**src/rtl/eq_codec_pkg.sv**
```systemverilog
// -----------------------------------------------------------------------------
// eq_codec_pkg
//   Shared constants and types for the CS4272 serial audio port.
//   The frame is 1024 system clocks long and is addressed by a 10-bit counter.
//   The left half-frame is cnt 0x000-0x1FF and the right half-frame is
//   0x200-0x3FF. Each half carries 16 SCLK periods of 32 clks each.
//   Every named event below is a counter value or a value of the counter's
//   low five bits.
// -----------------------------------------------------------------------------
package eq_codec_pkg;

   localparam int unsigned CNT_W = 10;

   // Low five bits of cnt: the first clk with SCLK high, where SDout is sampled
   localparam logic [4:0] RX_SMPL = 5'h10;
   // Low five bits of cnt: the last clk of an SCLK period, where SDin advances
   localparam logic [4:0] TX_SHFT = 5'h1F;

   // Left word fully received (bit 0 sampled)
   localparam logic [CNT_W-1:0] LFT_DONE = 10'h1F0;
   // Right word fully received
   localparam logic [CNT_W-1:0] RHT_DONE = 10'h3F0;
   // Last clk of the left half: the right word is loaded into the tx shifter
   localparam logic [CNT_W-1:0] RHT_LOAD = 10'h1FF;
   // Last clk of the frame: tx capture, left-word load, and the RSTn release point
   localparam logic [CNT_W-1:0] FRM_END = 10'h3FF;

   typedef logic signed [15:0] aud_smpl_t;

endpackage : eq_codec_pkg

```
**src/rtl/codec_clk_gen.sv**
```systemverilog
// -----------------------------------------------------------------------------
// codec_clk_gen
//   Free-running 10-bit frame counter and the codec clock and reset pins.
//   All outputs come straight from flops. The clock flops are loaded from the
//   next counter value, so MCLK == cnt[1], SCLK == cnt[4] and LRCLK == cnt[9]
//   hold on every clk, with no one-cycle skew.
// Ports
//   clk     in   system clock (50 MHz)
//   rst_n   in   asynchronous active-low reset
//   cnt_o   out  current frame counter value
//   mclk_o  out  codec master clock, clk/4
//   sclk_o  out  serial bit clock, clk/32
//   lrclk_o out  frame clock, clk/1024 (low = left half)
//   rstn_o  out  codec reset pin; goes high after the first full frame of clocks
// -----------------------------------------------------------------------------
module codec_clk_gen
   import eq_codec_pkg::*;
(
   input  logic             clk,
   input  logic             rst_n,
   output logic [CNT_W-1:0] cnt_o,
   output logic             mclk_o,
   output logic             sclk_o,
   output logic             lrclk_o,
   output logic             rstn_o
);

   logic [CNT_W-1:0] cnt_q;
   logic [CNT_W-1:0] cnt_d;
   logic             mclk_q;
   logic             mclk_d;
   logic             sclk_q;
   logic             sclk_d;
   logic             lrclk_q;
   logic             lrclk_d;
   logic             rstn_q;
   logic             rstn_d;

   // Next counter value, clock levels derived from it, and the sticky codec reset release
   always_comb begin
      cnt_d   = cnt_q + 10'd1;
      mclk_d  = cnt_d[1];
      sclk_d  = cnt_d[4];
      lrclk_d = cnt_d[9];
      // The codec has seen a full 1024-clk frame of running clocks once cnt
      // leaves 0x3FF. RSTn then stays released until rst_n.
      if (cnt_q == FRM_END) begin
         rstn_d = 1'b1;
      end else begin
         rstn_d = rstn_q;
      end
   end

   // Counter and clock/reset pin flops
   always_ff @(posedge clk or negedge rst_n) begin
      if (!rst_n) begin
         cnt_q   <= 10'd0;
         mclk_q  <= 1'b0;
         sclk_q  <= 1'b0;
         lrclk_q <= 1'b0;
         rstn_q  <= 1'b0;
      end else begin
         cnt_q   <= cnt_d;
         mclk_q  <= mclk_d;
         sclk_q  <= sclk_d;
         lrclk_q <= lrclk_d;
         rstn_q  <= rstn_d;
      end
   end

   assign cnt_o   = cnt_q;
   assign mclk_o  = mclk_q;
   assign sclk_o  = sclk_q;
   assign lrclk_o = lrclk_q;
   assign rstn_o  = rstn_q;

endmodule : codec_clk_gen

```
**src/rtl/codec_intf.sv**
```systemverilog
// -----------------------------------------------------------------------------
// codec_intf
//   Serial audio port between the CS4272 codec and the equalizer filter bank.
//   It derives MCLK, SCLK and LRCLK from the 50 MHz clock. It deserializes
//   SDout into L/R pairs and serializes L/R pairs onto SDin. Data is
//   left-justified and MSB first, with 16 bits per half-frame.
//   Build option: when CODEC_LOOPBACK_EN is defined, the transmit path captures
//   the last received pair (lft_in/rht_in) instead of lft_out/rht_out. The
//   port list is the same in both builds.
// Ports
//   clk      in   system clock, 50 MHz
//   rst_n    in   asynchronous active-low reset
//   lft_out  in   left sample to transmit (captured at cnt 0x3FF)
//   rht_out  in   right sample to transmit (captured at cnt 0x3FF)
//   SDout    in   serial data from the codec ADC
//   MCLK     out  clk/4
//   SCLK     out  clk/32
//   LRCLK    out  clk/1024, low = left, high = right
//   SDin     out  serial data to the codec DAC
//   RSTn     out  codec reset, active low
//   lft_in   out  last received left sample
//   rht_in   out  last received right sample
//   vld      out  one-clk pulse marking a new lft_in/rht_in pair
// -----------------------------------------------------------------------------
module codec_intf
   import eq_codec_pkg::*;
#(
   parameter int DATA_W = 16
) (
   input  logic              clk,
   input  logic              rst_n,
   input  logic [DATA_W-1:0] lft_out,
   input  logic [DATA_W-1:0] rht_out,
   input  logic              SDout,
   output logic              MCLK,
   output logic              SCLK,
   output logic              LRCLK,
   output logic              SDin,
   output logic              RSTn,
   output logic [DATA_W-1:0] lft_in,
   output logic [DATA_W-1:0] rht_in,
   output logic              vld
);

   logic [CNT_W-1:0]  cnt_s;
   logic              rstn_s;

   // Receive path
   logic [DATA_W-1:0] rx_sr_q;
   logic [DATA_W-1:0] rx_sr_d;
   logic [DATA_W-1:0] rx_word_s;
   logic [DATA_W-1:0] rx_lft_sh_q;
   logic [DATA_W-1:0] rx_lft_sh_d;
   logic [DATA_W-1:0] lft_in_q;
   logic [DATA_W-1:0] lft_in_d;
   logic [DATA_W-1:0] rht_in_q;
   logic [DATA_W-1:0] rht_in_d;
   logic              vld_q;
   logic              vld_d;
   logic              armed_q;
   logic              armed_d;

   // Transmit path
   logic [DATA_W-1:0] tx_src_l_s;
   logic [DATA_W-1:0] tx_src_r_s;
   logic [DATA_W-1:0] tx_rht_sh_q;
   logic [DATA_W-1:0] tx_rht_sh_d;
   logic [DATA_W-1:0] tx_sr_q;
   logic [DATA_W-1:0] tx_sr_d;
   logic              tx_bit_s;
   logic              sdin_en_s;
   logic              sdin_q;
   logic              sdin_d;

   codec_clk_gen u_clk_gen (
      .clk     (clk),
      .rst_n   (rst_n),
      .cnt_o   (cnt_s),
      .mclk_o  (MCLK),
      .sclk_o  (SCLK),
      .lrclk_o (LRCLK),
      .rstn_o  (rstn_s)
   );

   // The word as it will stand once the bit sampled on this clk is shifted in.
   // At LFT_DONE and RHT_DONE it is a complete sample.
   assign rx_word_s = {rx_sr_q[DATA_W-2:0], SDout};

   // Deserializer, left shadow, output pair update and the one-frame vld arming
   always_comb begin
      rx_sr_d     = rx_sr_q;
      rx_lft_sh_d = rx_lft_sh_q;
      lft_in_d    = lft_in_q;
      rht_in_d    = rht_in_q;
      vld_d       = 1'b0;
      armed_d     = armed_q;

      if (cnt_s[4:0] == RX_SMPL) begin
         rx_sr_d = rx_word_s;
      end else begin
         rx_sr_d = rx_sr_q;
      end

      if (cnt_s == LFT_DONE) begin
         rx_lft_sh_d = rx_word_s;
      end else begin
         rx_lft_sh_d = rx_lft_sh_q;
      end

      // The first frame that ends with RSTn high only arms the output. The
      // codec's first frame after reset release is not trusted.
      if ((cnt_s == RHT_DONE) && rstn_s) begin
         armed_d = 1'b1;
         if (armed_q) begin
            lft_in_d = rx_lft_sh_q;
            rht_in_d = rx_word_s;
            vld_d    = 1'b1;
         end else begin
            vld_d    = 1'b0;
         end
      end else begin
         armed_d = armed_q;
      end
   end

   // Receive-side flops
   always_ff @(posedge clk or negedge rst_n) begin
      if (!rst_n) begin
         rx_sr_q     <= '0;
         rx_lft_sh_q <= '0;
         lft_in_q    <= '0;
         rht_in_q    <= '0;
         vld_q       <= 1'b0;
         armed_q     <= 1'b0;
      end else begin
         rx_sr_q     <= rx_sr_d;
         rx_lft_sh_q <= rx_lft_sh_d;
         lft_in_q    <= lft_in_d;
         rht_in_q    <= rht_in_d;
         vld_q       <= vld_d;
         armed_q     <= armed_d;
      end
   end

`ifdef CODEC_LOOPBACK_EN
   // ADC->DAC loopback: retransmit the most recently received pair
   assign tx_src_l_s = lft_in_q;
   assign tx_src_r_s = rht_in_q;
`else
   assign tx_src_l_s = lft_out;
   assign tx_src_r_s = rht_out;
`endif

   // SDin follows RSTn as seen on the same clk, so cnt 0x3FF already counts as released
   assign sdin_en_s = rstn_s | (cnt_s == FRM_END);

   // Serializer: coherent pair capture at frame end, right-word load at mid-frame, MSB-first shifting
   always_comb begin
      tx_rht_sh_d = tx_rht_sh_q;
      tx_sr_d     = tx_sr_q;
      tx_bit_s    = sdin_q;

      if (cnt_s == FRM_END) begin
         // The left word goes straight into the shifter, so its MSB is on SDin from cnt 0x000
         tx_rht_sh_d = tx_src_r_s;
         tx_sr_d     = {tx_src_l_s[DATA_W-2:0], 1'b0};
         tx_bit_s    = tx_src_l_s[DATA_W-1];
      end else if (cnt_s == RHT_LOAD) begin
         tx_sr_d     = {tx_rht_sh_q[DATA_W-2:0], 1'b0};
         tx_bit_s    = tx_rht_sh_q[DATA_W-1];
      end else if (cnt_s[4:0] == TX_SHFT) begin
         tx_sr_d     = {tx_sr_q[DATA_W-2:0], 1'b0};
         tx_bit_s    = tx_sr_q[DATA_W-1];
      end else begin
         tx_bit_s    = sdin_q;
      end

      if (sdin_en_s) begin
         sdin_d = tx_bit_s;
      end else begin
         sdin_d = 1'b0;
      end
   end

   // Transmit-side flops
   always_ff @(posedge clk or negedge rst_n) begin
      if (!rst_n) begin
         tx_rht_sh_q <= '0;
         tx_sr_q     <= '0;
         sdin_q      <= 1'b0;
      end else begin
         tx_rht_sh_q <= tx_rht_sh_d;
         tx_sr_q     <= tx_sr_d;
         sdin_q      <= sdin_d;
      end
   end

   assign SDin   = sdin_q;
   assign RSTn   = rstn_s;
   assign lft_in = lft_in_q;
   assign rht_in = rht_in_q;
   assign vld    = vld_q;

endmodule : codec_intf
```
**config.mk**
```make
export PLATFORM = asap7
export DESIGN_NAME = codec_intf
export DESIGN_NICKNAME = d
export VERILOG_FILES = /design/src/rtl/eq_codec_pkg.sv /design/src/rtl/codec_clk_gen.sv /design/src/rtl/codec_intf.sv
export SDC_FILE = /design/constraint.sdc
export NUM_CORES = 1
export LEC_CHECK = 0
export BUFFER_PORTS_ARGS = -buffer_cell BUFx2_ASAP7_75t_R
export CORE_MARGIN = 1
export CORE_UTILIZATION = 40
export CORNER = TC
export CTS_BUF_LIST = BUFx8_ASAP7_75t_R BUFx16f_ASAP7_75t_R
export CTS_CLUSTER_DIAMETER = 30
export DETAILED_ROUTE_END_ITERATION = 8
export PLACE_DENSITY = 0.7
export SLEW_MARGIN = 30
export SYNTH_ARGS = -nofsm -noshare
export SYNTH_HDL_FRONTEND = slang
export SYNTH_SLANG_ARGS = --single-unit
```
**constraint.sdc**
```tcl
# times in ps, capacitances in fF
create_clock -name clk -period 700 [get_ports clk]
set_input_delay 70 -clock clk [delete_from_list [all_inputs] [get_ports clk]]
set_output_delay 70 -clock clk [all_outputs]
set_load 1 [all_outputs]
```
* Word-level counts from Yosys, hierarchy flattened *
Index checks and enable logic that the tools add are counted.

storage, ports and cells
  word-level logic and storage cells = 35
  register bits after elaboration = 112
  output and inout port bits = 38

operators by class
  bitwise gates (word level) = 1
  $add $sub $neg = 1
  reduce and logical (&&, ||, !) cells = 3
  multiplexer cells = 9
  equality and inequality tests = 7

operator list
  operator                 number
  $mux W16                 3
  $eq A10 B10 Y1 const B   2
  $eq A10 B9 Y1 const B    2
  $add A10 B1 Y10 const B  1
  $eq A5 B5 Y1 const B     2
  $mux W1                  6
  $ne A4 B1 Y1 const B     1
  $reduce_bool A3 Y1       1
  $reduce_and A2 Y1        1
  $logic_and A1 B1 Y1      1
  $or A1 B1 Y1             1

* Depth between registers and ports, before layout *
Gate-level depths: netlist of run 1.

  depth in word-level cells = 5
  depth in mapped cells = 8
  depth with buffers taken out = 6

* By module *
Synthesis of run 1 repeated with hierarchy kept, for this count alone.

unflattened totals
  cell total of the unflattened synthesis = 451
  area, all modules = 73.381 um^2

by module, submodules not included
  module         cells each  area each (um^2)  seq. area each (um^2)  instances
  codec_intf     407         66.237            36.771                 1
  codec_clk_gen  44          7.144             4.170                  1

* Least setup slack after synthesis of run 1 *
No wires, ideal clock.

  path kind = register -> register
  start = register u_clk_gen.cnt_q[0], in the netlist u_clk_gen.cnt_o[0]
  end = register sdin_q, in the netlist SDin
  buffers on the path = 1
  setup time = 22.3 ps
  setup slack = 395.0 ps
  required time = 677.7 ps
  arrival = 282.6 ps
  period minus slack after synthesis = 305.0 ps
  cell stages (with the launch flop) = 7
  path through = DFFASRHQNx1 > OR4x2 > OR3x1 > BUFx6f > OA21x2 > OR5x1 > NAND2x2

on the way
  word-level cells in the longest chain between the ends = 4
  elaborated cells between the ends (all ways) = 8
  classes of those cells = 4 x eq/ne; 3 x mux; 1 x bitwise

ends and longest elaborated chain
  element                   RTL line             text
  start: declaration        codec_clk_gen.sv:28  logic [CNT_W-1:0] cnt_q;
  start signal: assignment  codec_clk_gen.sv:63  cnt_q <= cnt_d;
  $eq A10 B9 Y1             codec_intf.sv:168    end else if (cnt_s == RHT_LOAD) begin
  $mux W1                   codec_intf.sv:168
  $mux W1                   codec_intf.sv:163    if (cnt_s == FRM_END) begin
  $mux W1                   codec_intf.sv:178    if (sdin_en_s) begin
  end signal: assignment    codec_intf.sv:194    sdin_q <= sdin_d;
  end: declaration          codec_intf.sv:72     logic sdin_q;

Several ways; a longest one is shown, not always the timed one.
A chain may end at the register's enable or synchronous reset.

* Final worst setup path of run 1 *
Same ends and word-level chain as after synthesis.

==> run metrics, run 1 <==
CP Data Required Time=approximately 750 ps; flip-flop and latch area=approximately 41 um2; row cnt=49; clk slew on worst S/H paths=18 ps; Post-Route WL=between 1 and 1.5 mm; number of global-route vias before repair=between 4000 and 5000; DPL Wire Length=between 800 and 900 um; CTS Buf Count=9; Yosys Warn Count=1; Final setup viols=0; Hold Slack=around 34 ps; TritonCTS clock tree=done; Ports=between 70 and 80; r2r worst-path depth=6; Die Footprint=roughly 240 um2; Die Width=15.5 um; ys async rst share=100%; post-synth top area share=56.5%; Max-slew headroom=approximately two fifths; n_diodes=0; CP Class=reg2reg; design area=between 80 and 90 um2; #FFs+latches synth=approximately 110; Post-synth top cells=108 x DFFASRHQNx1, 63 x NAND2x1, 55 x INVx1; fin crit share=between 50 and 60%; highest-delay cell along the critical path=NOR2x2; Final Hold Viols=0; Hold Path Class=in2reg; dominant cell by count in the synthesized netlist=DFFASRHQNx1; setup TNS=0 ps; clock root buffer master=BUFx8; Seq/Total Area, Yosys=about 57%; Post-CTS Hold Buffers=0; clk sinks=around 110; Starting DRT DRC Count=81; Synth area leader=DFFASRHQNx1; Cells after DPL=approximately 700; Clock Latency Late Sink=between 50 and 60 ps; multi-input logic area=between 20 and 30 um2; crit path capture=SDin; CP arrival=around 440 ps; Distinct cells, synth=29; maxcap violations=0; Pleak=~66 nW; Final Core Density=between 40% and 50%; ys flop type=DFFASRHQNx1; crit-path cells=OR4x2 -> OR3x1 -> BUFx3 -> NOR2x2 -> OR5x1 -> NAND2x2; post-route clock skew=3.72 ps; FF-to-FF Start=u_clk_gen.cnt_o[0]; placer congestion estimate=roughly 0.52; via count normalized by instance count=~6.1; crit end category=flop; postcts setup bufs=0; crit path time final=roughly 400 ps; critical path launch point=u_clk_gen.cnt_o[0]; netlist area before placement=between 70 and 80 um2; CP Launch Type=flop; outcome=complete, no violations; routed len/inst=about 1.7 um; Max IR drop VDD=between 1000 and 1500 uV; non-filler instance count after layout=726; final-layout fill cell count=878; Gate Count Post-Synth=460; Initial Util=a little over 40%; top post-synthesis cells by area=DFFASRHQNx1 57%, NAND2x1 7.6%, OA21x2 6.8%; Overflow after GRT=0; vias=roughly 4400; R2R setup slack=slightly above 300 ps; Max Fclk=2560 MHz; Power Dens Cells=approximately 2600 nW/um2; mean area per synthesized cell=roughly 0.16 um2; post-route ant nets=0; Syn-to-layout area delta=17.2%; worst-margin pin slew=about 190 ps; placed cell area=82.9 um2; DRC=0; H-tree levels=3; Nets=~660; all-layer global routing usage=6.40%; Core Box Area=177 um2; Pre-antenna DRT Iters=4; final-report max-slew violation count=0; PostCTS Resize Cnt=0; CTS Buffer Depth=2; FF-to-FF End=SDin; Slowest Stage Delay on Critical Path=86 ps; IO Port Bufs=72; RSZ-0062 raised after global routing=no; Die Span Y=~15 um; fraction of layout cells with a size suffix above 1=29.1%; first-pass GRT wire length=2.02 mm; largest net degree at the start of global routing=65; top fanout value on the critical path=34
==> kinds of logic (layout without fill, tap and decap cells) <==
logic type | after synthesis | in the layout | share of synthesized area (%)
AO/OA/AOI/OAI | 128 | 128 | 18.4
flip-flops | 108 | 108 | 56.5
other | 1 | 108 | 0.0604
AND/OR/NAND/NOR | 133 | 133 | 16.5
XOR/XNOR | 7 | 7 | 1.55
buffers and inverters | 83 | 144 | 6.95
==> report_power, final <==
group | total, mW | internal (mW) | switching, mW
clock network | 0.107 | 0.0502 | 0.0566
logic | 0.0116 | 0.00283 | 0.00875
registers | 0.101 | 0.101 | 0.000314
total | 0.220 | 0.154 | 0.0656
==> worst min-delay path by stage <==
| stage | endpoint | from | depth (start not counted) |
|---|---|---|---|
| after floorplan | SDin | rst_n | 0 |
| after CTS | tx_rht_sh_q[7] | rht_out[7] | 2 |
| after global placement | armed_q | armed_q | 1 |
| final | tx_rht_sh_q[7] | rht_out[7] | 2 |
| after detailed placement | armed_q | armed_q | 1 |
| after global routing | tx_rht_sh_q[7] | rht_out[7] | 2 |
==> registers in the layout (all words and copies together), names as in the netlist <==
register,cells
tx_rht_sh_q,16
u_clk_gen.cnt_o,10
armed_q,1
vld,1
lft_in,16
tx_sr_q,15
u_clk_gen.rstn_o,1
rht_in,16
rx_lft_sh_q,16
SDin,1
rx_sr_q,15
==> cell type report <==
type | instances | area share (%)
Sequential cell | 108 | 48.2
Multi-Input combinational cell | 268 | 31.1
Timing Repair Buffer | 75 | 6.51
Tie cell | 108 | 5.57
Tap cell | 98 | 3.37
Inverter | 56 | 2.94
Clock buffer | 10 | 2.06
Clock inverter | 3 | 0.240
==> metrics by stage <==
stage	setup slack, ps	total power [mW]
floorplan	395	0.109
global placement	324	0.116
detailed placement	316	0.116
CTS	313	0.222
global route	297	0.227
finish	309	0.220
==> per-layer routing <==
metal	wire, um	vias to the layer above	track usage (%)
M1	-	1702	-
M6	0	0	0
M2	484	2442	14.7
M3	571	230	12.2
M4	117	33	3.15
M7	0	-	0
M5	24	0	1.42
==> layout by cell type, fill, tap and decap left out, types with 4 or more instances in the layout <==
master and count:
AND2x2 18, AND3x1 14, AO21x1 32, AOI21x1 29, BUFx2 71, BUFx3 4
BUFx8 10, DFFASRHQNx1 108, INVx1 56, NAND2x1 63, NOR2x1 20, OA211x2 14
OA21x2 48, OR2x2 4, OR3x1 5, TIEHIx1 108, XNOR2x2 4
==> worst max-delay path: cells and delay by family (launching register included) <==
| family | cells | cell delay [ps] |
|---|---|---|
| AND/OR/NAND/NOR | 5 | 244 |
| flip-flops | 1 | 84 |
| buffers and inverters | 1 | 47 |
(Power assumes the default switching activity.)
==> run 2: changes to the inputs <==
--- a/config.mk
+++ b/config.mk
@@ -5,6 +5,7 @@
 export SDC_FILE = /design/constraint.sdc
 export NUM_CORES = 1
 export LEC_CHECK = 0
+export ABC_AREA = 1
 export BUFFER_PORTS_ARGS = -buffer_cell BUFx2_ASAP7_75t_R
 export CORE_MARGIN = 1
 export CORE_UTILIZATION = 40
@@ -12,7 +13,7 @@
 export CTS_BUF_LIST = BUFx8_ASAP7_75t_R BUFx16f_ASAP7_75t_R
 export CTS_CLUSTER_DIAMETER = 30
 export DETAILED_ROUTE_END_ITERATION = 8
-export PLACE_DENSITY = 0.7
+export PLACE_DENSITY = 0.72
 export SLEW_MARGIN = 30
 export SYNTH_ARGS = -nofsm -noshare
 export SYNTH_HDL_FRONTEND = slang
==> constraint.sdc (replaced) <==
# times in ps, capacitances in fF
create_clock -name clk -period 320 [get_ports clk]
set_input_delay 32 -clock clk [delete_from_list [all_inputs] [get_ports clk]]
set_output_delay 32 -clock clk [all_outputs]
set_load 1 [all_outputs]
==> run 2 against run 1 <==
- fmax rose by 31%
- setup slack got worse by 290 ps
- first-iteration DRC count fell by 8.6%
- critical path depth rose by 2
- register-to-register slack worse by 290 ps
- global-route usage shrank 0.19 points
- final cell count rose by 18%
- routed wire length up 9.3%
==> run metrics, run 2 <==
#FFs+latches synth=108 (unchanged); Final Core Density=49.1% (+1.2 points); clk slew on worst S/H paths=20 ps (about the same); CTS Buf Count=9 (unchanged); via count normalized by instance count=5.73 (-5.6%); number of global-route vias before repair=4755 (+12%); final-layout fill cell count=1011 (+15%); worst-margin pin slew=102 ps (-88.3 ps); CP arrival=335 ps (-105 ps); Die Width=16.6 um (+7.3%); clock root buffer master=BUFx8; dominant cell by count in the synthesized netlist=DFFASRHQNx1; Seq/Total Area, Yosys=48.1% (-8.4 points); vias=4924 (+12%); Max Fclk=3360 MHz (+31%); post-route ant nets=0 (unchanged); top post-synthesis cells by area=DFFASRHQNx1 48%, NAND2x2 11%, NAND3x1 8.7%; outcome=complete, no violations; RSZ-0062 raised after global routing=no; Max-slew headroom=68.0% (+28 points); Syn-to-layout area delta=19.9%; Power Dens Cells=5040 nW/um2 (+95%); netlist area before placement=85.1 um2 (+17%); post-route clock skew=4.19 ps (+0.473 ps); Final Hold Viols=0 (unchanged); crit-path cells=NOR2x1 -> AND2x2 -> INVx1 -> NOR2x2 -> NAND2x2 -> BUFx10 -> NAND2x2 -> NAND2x2; placer congestion estimate=0.532 (+2.2%); first-pass GRT wire length=2.28 mm (+13%); Overflow after GRT=0 (unchanged); all-layer global routing usage=6.21% (-0.19 points); CP Class=reg2reg; highest-delay cell along the critical path=DFFASRHQNx1; Post-Route WL=1.31 mm (+9.3%); crit end category=flop; R2R setup slack=23 ps (-287 ps); CTS Buffer Depth=2 (unchanged); Nets=784 (+19%); H-tree levels=3 (unchanged); row cnt=53 (+8.2%); Starting DRT DRC Count=74 (-8.6%); ys async rst share=100% (unchanged); M3 routed WL=659 um (+15%); Clock Latency Late Sink=57 ps (+2 ps); Ports=73 (unchanged); post-synth top area share=48.1% (-8.4 points); CP Launch Type=flop; clk sinks=108 (unchanged); Slowest Stage Delay on Critical Path=73 ps (-13 ps); Pre-antenna DRT Iters=3 (-1); ys flop type=DFFASRHQNx1; Core Box Area=208 um2 (+17%); crit path time final=297 ps (-93.2 ps); n_diodes=0 (unchanged); IO Port Bufs=72 (unchanged); Max IR drop VDD=2220 uV (+71%); FF-to-FF End=lft_in[5]; maxcap violations=0 (unchanged); FF-to-FF Start=u_clk_gen.cnt_o[8]; WL M4=109 um (-6.8%); mean area per synthesized cell=0.159 um2 (+0.84%); Die Footprint=275 um2 (+15%); Synth area leader=DFFASRHQNx1; Initial Util=40.9% (+0.062 points); setup TNS=0 ps (unchanged); DPL Wire Length=941 um (+13%); Post-synth top cells=108 x DFFASRHQNx1, 78 x INVx1, 64 x NAND2x2; fraction of layout cells with a size suffix above 1=32.0% (+2.9 points); most frequent cells in the layout=108 x DFFASRHQNx1, 108 x TIEHIx1, 103 x BUFx2; Yosys Warn Count=1 (unchanged); Final setup viols=0 (unchanged); Die Span Y=16.6 um (+7.3%); wire length on M2=523 um (+8.1%); TritonCTS clock tree=done; Hold EP=rx_lft_sh_q[0]; final-report max-slew violation count=0 (unchanged); DRC=0 (unchanged); largest net degree at the start of global routing=50 (-23%); Gate Count Post-Synth=536 (+17%); top fanout value on the critical path=25 (-26%); Hold Path Class=in2reg; CP Data Required Time=357 ps (-392 ps); r2r worst-path depth=8 (+2); Distinct cells, synth=25 (-14%); placed cell area=97.6 um2 (+18%); Worst Hold Launch=SDout; design area=102 um2 (+20%); CP most frequent cell=NAND2x2; routed len/inst=1.52 um (-7.7%); fin crit share=92.9% (+37 points); Total Power=0.514 mW (+130%); postcts setup bufs=0 (unchanged); Pleak=80.0 nW (+22%); Hold Path Depth=3 (+1)
## run 2: changes by cell type after synthesis, sizes merged, moves of 10 or more
cell | previous run | this run
AND2 | 18 | 1
AND3 | 14 | 1
AOI21 | 29 | 17
INV | 56 | 80
NAND2 | 64 | 106
NAND3 | 0 | 46
NOR2 | 21 | 45
OA21 | 48 | 2
OA211 | 14 | 0
OAI21 | 3 | 46
OR2 | 4 | 14
## run 2: stage by stage
step / setup WS (ps) / hold slack [ps] / instances
floorplan: 34.5 / 10.8 / 643
global placement: 30.7 / 48.0 / 812
detailed placement: 27.8 / 47.6 / 812
CTS: 30.3 / 0.254 / 858
global route: 15.1 / 1.29 / 859
finish: 22.6 / 3.25 / 859
## run 2: worst max path at each step
stage                                   from     endpoint
after floorplan           u_clk_gen.cnt_o[4]    lft_in[0]
after global placement    u_clk_gen.cnt_o[1]   tx_sr_q[8]
after detailed placement  u_clk_gen.cnt_o[1]  tx_sr_q[14]
after CTS                 u_clk_gen.cnt_o[1]   tx_sr_q[7]
after global routing      u_clk_gen.cnt_o[8]   rht_in[15]
final                     u_clk_gen.cnt_o[8]    lft_in[5]
## run 2: critical path: cells and delay by family, from the launching register on
kind | cells | cell delay [ps]
simple gates | 6 | 132
buf+inv | 2 | 45
flops | 1 | 73
## run 2: logic make-up after synthesis
family	Yosys count	synth area share, %
AO/OA/AOI/OAI	98	12.4
XOR/XNOR	7	1.32
buffers and inverters	107	7.34
flip-flops	108	48.1
other	1	0.0514
AND/OR/NAND/NOR	215	30.7
## run 2: layer usage
metal  up-vias  track usage [%]  part of all wire (%)
M6           0                0                     0
M1        1968                -                     -
M4          28             2.93                   8.3
M2        2751             14.3                    40
M7           -                0                     0
M3         177             12.3                    50
M5           0             1.00                   1.2
## run 2: final cells by class
type                       count  area [um2]  area share [%]
sequential                   108        40.9            40.1
multi-input combinational    320        37.8            37.1
timing repair buffer         122        9.75            9.56
tie                          108        4.72            4.63
inverter                      80        3.57            3.50
tap                          106        3.09            3.03
clock buffer                   9        1.57            1.54
clock inverter                 6       0.510           0.500
## run 2: what timing repair did
action	CTS	global route
hold buffers	31	1
resized for setup	0	0
endpoints found under the hold margin	61	1
## run 2: power by group
group	leakage (nW)	switching, mW	internal, mW
clock network	2.74	0.137	0.105
logic	60.8	0.0221	0.0117
registers	16.5	0.000739	0.238
total	80.0	0.159	0.355
==> run 3: changes to the inputs <==
--- a/config.mk
+++ b/config.mk
@@ -13,6 +13,7 @@
 export CTS_BUF_LIST = BUFx8_ASAP7_75t_R BUFx16f_ASAP7_75t_R
 export CTS_CLUSTER_DIAMETER = 30
 export DETAILED_ROUTE_END_ITERATION = 8
+export HOLD_SLACK_MARGIN = 8.0
 export PLACE_DENSITY = 0.72
 export SLEW_MARGIN = 30
 export SYNTH_ARGS = -nofsm -noshare
==> run 3 against run 2 <==
- first-iteration DRC count up 11%
- setup slack improved by 0.42 ps
- non-clock buffer count up 1
- hold slack improved by 7.2 ps
- sequential share of layout area is essentially flat
- fmax is 0.14% higher
- clock skew about the same
- global-route usage hardly changed
- sequential cell count unchanged
- design area barely moved
- routed wire length rose by 0.69%
- largest cell class unchanged
==> run metrics, run 3 (synthesis gave the netlist of run 2 again) <==
TritonCTS clock tree=done; CTS Buf Count=9 (unchanged); Hold Slack=10.4 ps (+7.17 ps); setup TNS=0 ps (unchanged); Seq pwr share=46.3% (about the same); routed len/inst=1.53 um (+0.57%); net switching power=0.160 mW (+0.33%); post-route ant nets=0 (unchanged); maxcap violations=0 (unchanged); final-layout fill cell count=1013 (+0.20%); worst-margin pin slew=132 ps (+29.9 ps); vias=4940 (+0.32%); Final Hold Viols=0 (unchanged); buffers and inverters on the worst path=2 (unchanged); Max Fclk=3370 MHz (+0.14%); Hold Path Class=in2reg; fraction of layout cells with a size suffix above 1=32.1% (+0.090 points); wire length on M2=530 um (+1.3%); Total Power=0.515 mW (+0.13%); IO Port Bufs=72 (unchanged); crit path capture=rht_in[1]; Max IR drop VDD=2220 uV (about the same); CP Data Required Time=358 ps (about the same); Initial Util=40.9% (unchanged); Switching Fraction=31.1% (+0.061 points); n_diodes=0 (unchanged); Max-slew headroom=58.7% (-9.3 points); r2r worst-path depth=7 (-1); WL M4=108 um (-0.92%); Die Span Y=16.6 um (unchanged); clock share of power=47.0% (about the same); Final setup viols=0 (unchanged); R2R setup slack=23 ps (about the same); fin crit share=92.8% (-0.13 points); FF-to-FF End=rht_in[1]; Pleak=80.1 nW (about the same); post-route clock skew=4.20 ps (+0.0124 ps); crit end category=flop; Starting DRT DRC Count=82 (+11%); Post-Route WL=1.32 mm (+0.69%); M3 routed WL=661 um (+0.30%); most frequent cells in the layout=108 x DFFASRHQNx1, 108 x TIEHIx1, 104 x BUFx2; non-filler instance count after layout=860 (+0.12%); Nets=785 (+0.13%); Syn-to-layout area delta=20.0% (about the same); Final Core Density=49.1% (about the same); design area=102 um2 (about the same); Die Width=16.6 um (unchanged); PostCTS Resize Cnt=0 (unchanged); clk sinks=108 (unchanged); clock root buffer master=BUFx8; final-report max-slew violation count=0 (unchanged); Clock Latency Late Sink=57 ps (about the same); number of global-route vias before repair=4760 (+0.11%); Cells after DPL=812 (unchanged); placed cell area=97.6 um2 (unchanged); first-pass GRT wire length=2.29 mm (+0.57%); CP Class=reg2reg; largest net degree at the start of global routing=50 (unchanged); Slowest Stage Delay on Critical Path=76 ps (+3 ps); placer congestion estimate=0.532 (unchanged); Die Footprint=275 um2 (unchanged); row cnt=53 (unchanged); outcome=complete, no violations; CP Launch Type=flop; postcts setup bufs=0 (unchanged); Comb power frac=6.6% (about the same); top fanout value on the critical path=32 (+28%); Ports=73 (unchanged); H-tree levels=3 (unchanged); CTS Buffer Depth=2 (unchanged); DPL Wire Length=941 um (unchanged); final worst setup slack=23.0 ps (+0.416 ps); pre-CTS WS=27.8 ps (unchanged); Power Dens Cells=5050 nW/um2 (about the same); RSZ-0062 raised after global routing=no; Pre-antenna DRT Iters=3 (unchanged); FF-to-FF Start=u_clk_gen.cnt_o[8]; DRC=0 (unchanged); crit path time final=297 ps (-0.416 ps); crit-path cells=NOR2x1 -> AND2x2 -> INVx1 -> NOR2x2 -> BUFx6f -> NAND3x1 -> NAND2x2; highest-delay cell along the critical path=DFFASRHQNx1; all-layer global routing usage=6.26% (+0.042 points); CP arrival=335 ps (about the same); clk slew on worst S/H paths=21 ps (about the same); Crit path max-delay family=simple AND/OR/NAND/NOR gates; Pint=0.355 mW (about the same); via count normalized by instance count=5.74 (+0.21%); Overflow after GRT=0 (unchanged); Levels on crit path=7 (-1); critical path launch point=u_clk_gen.cnt_o[8]; Core Box Area=208 um2 (unchanged)
[run 3: changes by cell type in the layout (fill, tap and decap cells not counted)]
cell,before,now
BUFx2,103,104
[run 3: tightest hold or removal path, cell delays in order]
cell    delay, ps
BUFx2          15
BUFx2          17
AO21x1         19
[run 3: power groups by stage]
stage	Combinational [mW]	Clock, mW	Sequential (mW)
after floorplan	0.0102	0	0.246
after global placement	0.0270	0	0.246
after detailed placement	0.0270	0	0.246
after CTS	0.0338	0.247	0.239
after global routing	0.0369	0.258	0.239
final	0.0342	0.242	0.239
[run 3: worst min-delay path by stage]
| stage | from | to | depth (start not counted) |
|---|---|---|---|
| after global routing | rht_out[3] | tx_rht_sh_q[3] | 3 |
| final | rht_out[3] | tx_rht_sh_q[3] | 3 |
| after detailed placement | rst_n | lft_in[10] | 1 |
| after global placement | rst_n | vld | 1 |
| after floorplan | rst_n | SDin | 0 |
| after CTS | rht_out[3] | tx_rht_sh_q[3] | 3 |
[run 3: layout make-up]
type,count,area [um2],share of cell area [%]
Clock buffer,9,1.57,1.54
Clock inverter,6,0.510,0.500
Inverter,80,3.57,3.50
Multi-Input combinational cell,320,37.8,37.1
Sequential cell,108,40.9,40.1
Tap cell,106,3.09,3.03
Tie cell,108,4.72,4.63
Timing Repair Buffer,123,9.83,9.63
[run 3: routing by layer]
metal / vias up / GRT usage [%] / part of all wire (%)
M1: 1970 / - / -
M2: 2765 / 14.4 / 40
M3: 177 / 12.3 / 50
M4: 28 / 2.91 / 8.2
M5: 0 / 1.03 / 1.3
M6: 0 / 0 / 0
M7: - / 0 / 0
[run 3: repair_timing]
item                                    CTS  global route
endpoints found under the setup margin    0             0
hold endpoints to repair                 63             0
hold buffers                             33             0
